--- config.mk ---
export PLATFORM = asap7
export DESIGN_NAME = layer5_result_ctrl
export DESIGN_NICKNAME = d
export VERILOG_FILES = /design/src/rtl/layer5_result_ctrl_pkg.sv /design/src/rtl/layer5_raster_cnt.sv /design/src/rtl/layer5_result_ctrl.sv
export SDC_FILE = /design/constraint.sdc
export NUM_CORES = 1
export LEC_CHECK = 0
export BUFFER_PORTS_ARGS = -buffer_cell BUFx2_ASAP7_75t_R
export CAP_MARGIN = 20
export CORE_ASPECT_RATIO = 0.6
export CORE_MARGIN = 1
export CORE_UTILIZATION = 43
export CORNER = WC
export CTS_CLUSTER_DIAMETER = 40
export DETAILED_ROUTE_END_ITERATION = 6
export GPL_ROUTABILITY_DRIVEN = 0
export PLACE_DENSITY = 0.85
export SYNTH_ARGS = -nofsm -noshare
export SYNTH_HDL_FRONTEND = slang
export SYNTH_SLANG_ARGS = --single-unit
--- constraint.sdc ---
# times in ps, capacitances in fF
create_clock -name clk -period 365 [get_ports clk]
set_input_delay 54.75 -clock clk [delete_from_list [all_inputs] [get_ports clk]]
set_output_delay 54.75 -clock clk [all_outputs]
set_load 0.5 [all_outputs]
--- src/rtl/layer5_result_ctrl_pkg.sv ---
// Shared types and constants for the layer-5 result buffer sequencer.
package layer5_result_ctrl_pkg;

    typedef enum logic {
        FILL  = 1'b0,
        DRAIN = 1'b1
    } ctrl_state_e;

    localparam int unsigned ADDR_W = 16;

    // Counter width for a side length w; a width-1 buffer still needs one bit.
    function automatic int unsigned cnt_width(input int unsigned w);
        return (w > 1) ? $clog2(w) : 1;
    endfunction

endpackage

--- src/rtl/layer5_raster_cnt.sv ---
// Two-dimensional raster counter: inner index runs fastest, both wrap to zero after (WIDTH-1, WIDTH-1).
module layer5_raster_cnt
    import layer5_result_ctrl_pkg::*;
#(
    parameter int unsigned WIDTH = 8,
    localparam int unsigned CW   = cnt_width(WIDTH)
) (
    input  logic          clk,
    input  logic          rst,
    input  logic          en,
    input  logic          clr,
    output logic [CW-1:0] inner,
    output logic [CW-1:0] outer,
    output logic          last
);

    localparam logic [CW-1:0] MAX = CW'(WIDTH - 1);

    logic inner_last;

    assign inner_last = (inner == MAX);
    assign last       = inner_last && (outer == MAX);

    always_ff @(posedge clk or negedge rst) begin
        if (!rst) begin
            inner <= '0;
            outer <= '0;
        end else if (clr) begin
            inner <= '0;
            outer <= '0;
        end else if (en) begin
            if (inner_last) begin
                inner <= '0;
                outer <= (outer == MAX) ? '0 : outer + 1'b1;
            end else begin
                inner <= inner + 1'b1;
            end
        end
    end

endmodule

--- src/rtl/layer5_result_ctrl.sv ---
// Layer-5 result buffer sequencer: fills one frame in raster order, then drains it to the next stage.
module layer5_result_ctrl
    import layer5_result_ctrl_pkg::*;
#(
    parameter int unsigned WIDTH          = 8,
    parameter bit          COL_MAJOR_READ = 1'b0
) (
    input  logic              clk,
    input  logic              rst,
    input  logic              flush,
    input  logic              in_valid,
    output logic              in_ready,
    output logic              save_enable,
    output logic [ADDR_W-1:0] save_row_addr,
    output logic [ADDR_W-1:0] save_col_addr,
    input  logic              out_ready,
    output logic              out_valid,
    output logic              layer5_result_read_signal,
    output logic [ADDR_W-1:0] read_row_addr,
    output logic [ADDR_W-1:0] read_col_addr,
    output logic              frame_done
);

    localparam int unsigned CW = cnt_width(WIDTH);

    ctrl_state_e   state;
    ctrl_state_e   state_nxt;
    logic [CW-1:0] wr_col;
    logic [CW-1:0] wr_row;
    logic          wr_last;
    logic [CW-1:0] rd_inner;
    logic [CW-1:0] rd_outer;
    logic          rd_last;
    logic          rd_fire;

    assign save_enable               = in_valid & in_ready;
    assign rd_fire                   = out_valid & out_ready;
    assign layer5_result_read_signal = out_valid;

    layer5_raster_cnt #(.WIDTH(WIDTH)) u_wr_cnt (
        .clk   (clk),
        .rst   (rst),
        .en    (save_enable & ~flush),
        .clr   (flush),
        .inner (wr_col),
        .outer (wr_row),
        .last  (wr_last)
    );

    layer5_raster_cnt #(.WIDTH(WIDTH)) u_rd_cnt (
        .clk   (clk),
        .rst   (rst),
        .en    (rd_fire & ~flush),
        .clr   (flush),
        .inner (rd_inner),
        .outer (rd_outer),
        .last  (rd_last)
    );

    always_ff @(posedge clk or negedge rst) begin
        if (!rst) begin
            state      <= FILL;
            frame_done <= 1'b0;
        end else begin
            state      <= state_nxt;
            frame_done <= rd_fire & rd_last & ~flush;
        end
    end

    always_comb begin
        state_nxt = state;
        in_ready  = 1'b0;
        out_valid = 1'b0;
        case (state)
            FILL: begin
                in_ready = 1'b1;
                if (in_valid && wr_last) state_nxt = DRAIN;
            end
            DRAIN: begin
                out_valid = 1'b1;
                if (out_ready && rd_last) state_nxt = FILL;
            end
            default: state_nxt = FILL;
        endcase
        // Abort wins over any handshake, including the final one of either phase.
        if (flush) state_nxt = FILL;
    end

    assign save_row_addr = ADDR_W'(wr_row);
    assign save_col_addr = ADDR_W'(wr_col);

    always_comb begin
        if (COL_MAJOR_READ) begin
            read_row_addr = ADDR_W'(rd_inner);
            read_col_addr = ADDR_W'(rd_outer);
        end else begin
            read_row_addr = ADDR_W'(rd_outer);
            read_col_addr = ADDR_W'(rd_inner);
        end
    end

endmodule

==> results.cfg, run 1 <==
[global_routing]
use_m2_pct = 9.10
grt_util_m3_pct = 7.29
busiest_layer = M2
grt_max_degree = 15
grt_pass1_wl_um = 376
grtUsagem4_pct = 3.63
grt.overflow.total = 0
grt_use_total_pct = 4.88
grt_pass1_vias = 893

[timing]
fin_crit_sh_pct = 93.4
fin_skew_ps = 5.31
setup_slack_ps = 24.0
timing.fmax_ghz = 2.93
hold_violations = 0
slew_headroom_pct = 62.2
setup_viol = 0
drv_slew = 0
period_minus_slack_ps = 341
fin_hold_ws_ps = 13.7
worst_slew_pin_slew_ps = 121
setup-tns-final_ps = 0
rsz0062_at_grt = no

[logic_synthesis]
avgSynthCellArea_sq_um = 0.111
synth.cell_area_sq_um = 14.2
ys_seq_area_share_pct = 37.3
synthDistinctLibCells = 23
synthCells = 128
yosysWarningCount = 1
ys_ff_latch = 14

[pwr]
p_switching_mw = 0.0178
p_int_mw = 0.0369
power_frac_clock_pct = 46.3
ir_worst_vdd_v = 0.00113
p_sw_share_pct = 32.4
pwr-share-seq_pct = 38.4
power_density_nw_per_um2 = 3380
cellLeakagePower_nw = 160
p_comb_share_pct = 15.3

[final_layout]
diodes = 0
fillers = 170
final_common_cell = TIELOx1
area_delta_synth_final_pct = 14.0
final_cells = 199
layout.area.seq_sq_um = 5.31
final_cell_mix = TIELOx1, BUFx2, INVx1
multi_input_area_sq_um = 3.89
nets = 173
drive_above_1_share_pct = 28.1
fin_util_pct = 50.8

[critical_path]
arrival_ps = 286
cp_max_fo = 5
critPathCaptureType = output pin
reg2reg_slack_ps = 27
critPathKind = register to output pin
ff2ff_path_depth = 3
cp.required_ps = 310
cp-start-kind = register
regToRegEndpoint = frame_done
r2r-start = state

[route]
wl_per_cell_um = 1.26
vias = 950
drcViolationCount = 0
via_per_inst = 4.77
m2_length_um = 77
firstDrtPassIters = 3
detail-route-antenna-nets = 0
drt-initial-drc-count = 6
route.m4.wl_um = 33
wl_um = 251
dr_wl_m3_um = 98

[clocking]
insertion_delay_ps = 63
cts_tree = done
cts.sinks = 14
root_buffer = BUFx2
cts_inserted_buffers = 3
clockBufferDepth = 2
clk_pin_slew_worst_paths_ps = 41
htree_levels = 1

[place]
port-buffer-count = 21
dp_hpwl_um = 218
dp.cells = 193
post-place-ws_ps = 28.3

[floorplan]
io_pins = 74
die-width_um = 9.43
die_h_um = 6.46
row_count = 16
start_util_pct = 44.6
fp.coreArea_sq_um = 32.0
die_area_sq_um = 60.9

[status]
status = complete, no violations

[run]
max_cap_violations = 0

[hold_path]
hp-class = input port to asynchronous set/reset pin
[metal layers]
layer,share of wire [%],vias up
M1,-,348
M2,31,446
M3,39,99
M4,13,57
M5,16,0
M6,0,0
M7,0,-
[timing repair]
item / 4_1_cts / 5_1_grt
hold buffers: 1 / 1
endpoints found under the hold margin: 14 / 1
gates resized for setup: 0 / 0
setup buffers: 0 / 0
[per-stage QoR]
step / power (mW) / instance area (sq um)
final: 0.0548 / 16.2
after global routing: 0.0572 / 16.2
after CTS: 0.0545 / 16.2
after detailed placement: 0.0294 / 15.7
after global placement: 0.0294 / 15.7
after floorplan: 0.0341 / 17.0
[cell type report]
class / instances / area share [%]
inverter: 19 / 5.30
tap: 32 / 5.75
multi-input combinational: 37 / 24.0
timing repair buffer: 27 / 12.1
sequential: 14 / 32.7
tie: 66 / 17.8
clock buffer: 4 / 2.42
[cell usage after synthesis (all sizes together)]
master / n / area share, %
XNOR2: 5 / 5.7
OR4: 1 / 0.72
TIELO: 1 / 0.31
AND3: 6 / 3.9
AND2: 5 / 3.1
OR3: 4 / 2.5
NAND2: 3 / 1.8
OAI21: 3 / 2.5
DFFASRHQN: 14 / 37
AO21: 2 / 1.2
OR2: 1 / 0.61
BUF: 56 / 29
TIEHI: 1 / 0.31
OR5: 3 / 2.5
INV: 19 / 6.0
OA21: 1 / 0.72
NOR2: 1 / 0.61
OA211: 1 / 0.82
AND4: 1 / 0.72
[kinds of logic after synthesis]
| family | Yosys count | synth area share (%) |
|---|---|---|
| AO/OA/AOI/OAI | 7 | 5.22 |
| XOR/XNOR | 5 | 5.73 |
| buffers and inverters | 75 | 34.8 |
| flip-flops | 14 | 37.3 |
| other | 2 | 0.614 |
| AND/OR/NAND/NOR | 25 | 16.4 |
[worst max path at each step]
stage                     start                end  slack [ps]
final                     state        save_enable          24
after global routing      state        save_enable           9
after CTS                 state        save_enable          23
after detailed placement  state         frame_done          28
after global placement    state         frame_done          36
after floorplan           state  u_rd_cnt.outer[1]          19
[state kept, by name (all words and copies together) (netlist names)]
signal / cells
frame_done: 1
u_wr_cnt.inner: 3
u_rd_cnt.outer: 3
u_rd_cnt.inner: 3
u_wr_cnt.outer: 3
state: 1
[critical path: stages (launching register included)]
cell and delay, ps:
DFFASRHQNx1 120, NAND2x1 52, INVx1 20, BUFx2 31
[power groups by stage]
stage | clock network, mW | logic [mW] | registers, mW
floorplan | 0 | 0.0124 | 0.0217
global placement | 0 | 0.00767 | 0.0217
detailed placement | 0 | 0.00766 | 0.0217
CTS | 0.0256 | 0.00783 | 0.0210
global route | 0.0270 | 0.00915 | 0.0211
finish | 0.0254 | 0.00838 | 0.0211
No activity file was read; power rests on OpenSTA's default activity.
==> inputs of run 2 (changes only) <==
--- a/config.mk
+++ b/config.mk
@@ -9,12 +9,13 @@
 export CAP_MARGIN = 20
 export CORE_ASPECT_RATIO = 0.6
 export CORE_MARGIN = 1
-export CORE_UTILIZATION = 43
+export CORE_UTILIZATION = 39
 export CORNER = WC
 export CTS_CLUSTER_DIAMETER = 40
 export DETAILED_ROUTE_END_ITERATION = 6
 export GPL_ROUTABILITY_DRIVEN = 0
-export PLACE_DENSITY = 0.85
+export HOLD_SLACK_MARGIN = 15.0
+export PLACE_DENSITY = 0.82
 export SYNTH_ARGS = -nofsm -noshare
 export SYNTH_HDL_FRONTEND = slang
 export SYNTH_SLANG_ARGS = --single-unit
==> constraint.sdc (replaced) <==
# times in ps, capacitances in fF
create_clock -name clk -period 290 [get_ports clk]
set_input_delay 43.5 -clock clk [delete_from_list [all_inputs] [get_ports clk]]
set_output_delay 43.5 -clock clk [all_outputs]
set_load 0.5 [all_outputs]
==> results.cfg, run 2 (synthesis results as in run 1) <==
[clocking]
cts.sinks = 14
cts_tree = done
root_buffer = BUFx2
clk_pin_slew_worst_paths_ps = 37
cts_inserted_buffers = 3
insertion_delay_ps = 62
htree_levels = 1
clockBufferDepth = 2

[global_routing]
grt_pass1_vias = 1002
grt_pass1_wl_um = 424
grt.overflow.total = 0
grt_use_total_pct = 5.11
grt_max_degree = 15

[critical_path]
critical-path-slowest-cell = OR5x1
cp_max_fo = 6
reg2reg_slack_ps = -58
path_depth = 4
critPathKind = register to register
critPathCaptureType = register
crit_chain = BUFx3 > OR5x1 > XNOR2x2 > AND2x2
slowest_delay_ps = 102
crit_family = simple AND/OR/NAND/NOR gates
ff2ff_path_depth = 4
cp-start-kind = register
cp.required_ps = 324
arrival_ps = 383
timing.critical_path.buf_inv = 1

[run]
max_cap_violations = 0

[pwr]
p_sw_share_pct = 31.1
power_density_nw_per_um2 = 3850
power_frac_clock_pct = 43.0
cellLeakagePower_nw = 234
p_int_mw = 0.0492
ir_worst_vdd_v = 0.00131
p_switching_mw = 0.0223
p_comb_share_pct = 20.4
pwr-share-seq_pct = 36.5
totalPowerFinal_mw = 0.0718

[floorplan]
die-width_um = 9.80
die_area_sq_um = 65.5
die_h_um = 6.68
row_count = 17
fp.coreArea_sq_um = 35.7
start_util_pct = 39.9
io_pins = 74

[final_layout]
fillers = 203
nets = 193
drive_above_1_share_pct = 40.1
final_cell_mix = TIELOx1, BUFx2, BUFx3
diodes = 0
area_delta_synth_final_pct = 30.9
final_common_cell = TIELOx1
final_cells = 221

[timing]
drv_slew = 0
timing.fmax_ghz = 2.87
setup_slack_ps = -58.3
slew_headroom_pct = 62.4
worst_slew_pin_slew_ps = 120
fin_skew_ps = 4.60
setup_viol = 18
period_minus_slack_ps = 348
rsz0062_at_grt = yes
hold_violations = 0
fin_crit_sh_pct = 120

[status]
violations = negative setup slack
status = complete, but fails checks

[hold_path]
hold-path-cell-count = 3
hp-class = input port to register

[route]
route.m4.wl_um = 38
via_per_inst = 4.75
dr_wl_m3_um = 118
wl_per_cell_um = 1.31
m2_length_um = 90
vias = 1049
drt-initial-drc-count = 8
wl_um = 290
firstDrtPassIters = 2
detail-route-antenna-nets = 0
drcViolationCount = 0

[place]
dp_hpwl_um = 223
port-buffer-count = 21
dp.cells = 202
## run 2: cell types whose count changed in the layout (fill, tap and decap cells not counted), moves of 3 or more
cell,previous run,this run
BUFx6f,0,6
INVx2,2,7
BUFx2,30,27
BUFx3,0,17
INVx1,17,11
## run 2: final timing paths
kind	endpoint	from
hold reg to reg	u_rd_cnt.inner[2]	u_rd_cnt.inner[1]
setup reg to reg	u_rd_cnt.outer[0]	state
max in group asynchronous	u_wr_cnt.inner[0]	rst
hold / removal	frame_done	flush
setup / recovery	u_rd_cnt.outer[0]	state
min in group asynchronous	u_wr_cnt.outer[0]	rst
## run 2: cell type report
type                            count  area (sq um)  share of cell area, %
Clock buffer                        4         0.394                   2.11
Inverter                           19         0.991                   5.32
Multi-Input combinational cell     37          3.97                   21.3
Sequential cell                    14          5.31                   28.5
Tap cell                           34         0.991                   5.32
Tie cell                           66          2.89                   15.5
Timing Repair Buffer               47          4.11                   22.0
## run 2: worst reg2reg max path, stage delays in order, from the launching register on
cell and delay [ps]:
DFFASRHQNx1 100, BUFx3 36, OR5x1 102, XNOR2x2 55, AND2x2 28
## run 2: layer usage
metal  vias to the layer above  global-route usage, %  part of all wire [%]
M7                           -                      0                     0
M6                           0                      0                     0
M5                           0                   3.97                    14
M4                          55                   3.12                    13
M3                         108                   8.59                    41
M2                         498                   9.97                    31
M1                         388                      -                     -
## run 2: power by group through the flow
stage	Sequential, mW	Combinational, mW	Clock, mW
CTS	0.0261	0.0127	0.0313
finish	0.0262	0.0147	0.0309
global route	0.0262	0.0157	0.0330
floorplan	0.0272	0.0156	0
detailed placement	0.0273	0.0104	0
global placement	0.0273	0.0103	0
## run 2: metrics by stage
step	hold slack, ps	TNS (ps)	utilization (%)	area [sq um]	worst slack, ps
after CTS	16.2	-501	49.8	17.8	-57.5
after floorplan	15.3	-265	-	17.1	-53.2
after detailed placement	59.2	-221	45.6	16.3	-34.2
final	20.7	-530	52.2	18.6	-58.3
after global routing	16.1	-707	52.2	18.6	-66.8
after global placement	58.7	-196	45.6	16.3	-29.0
## run 2: timing repair
item / CTS / global route
gates cloned: 0 / 0
resized for setup: 15 / 23
hold buffers: 3 / 0
pin swaps: 10 / 10
setup buffers: 8 / 4
endpoints found under the hold margin: 16 / 0
endpoints found under the setup margin: 19 / 27
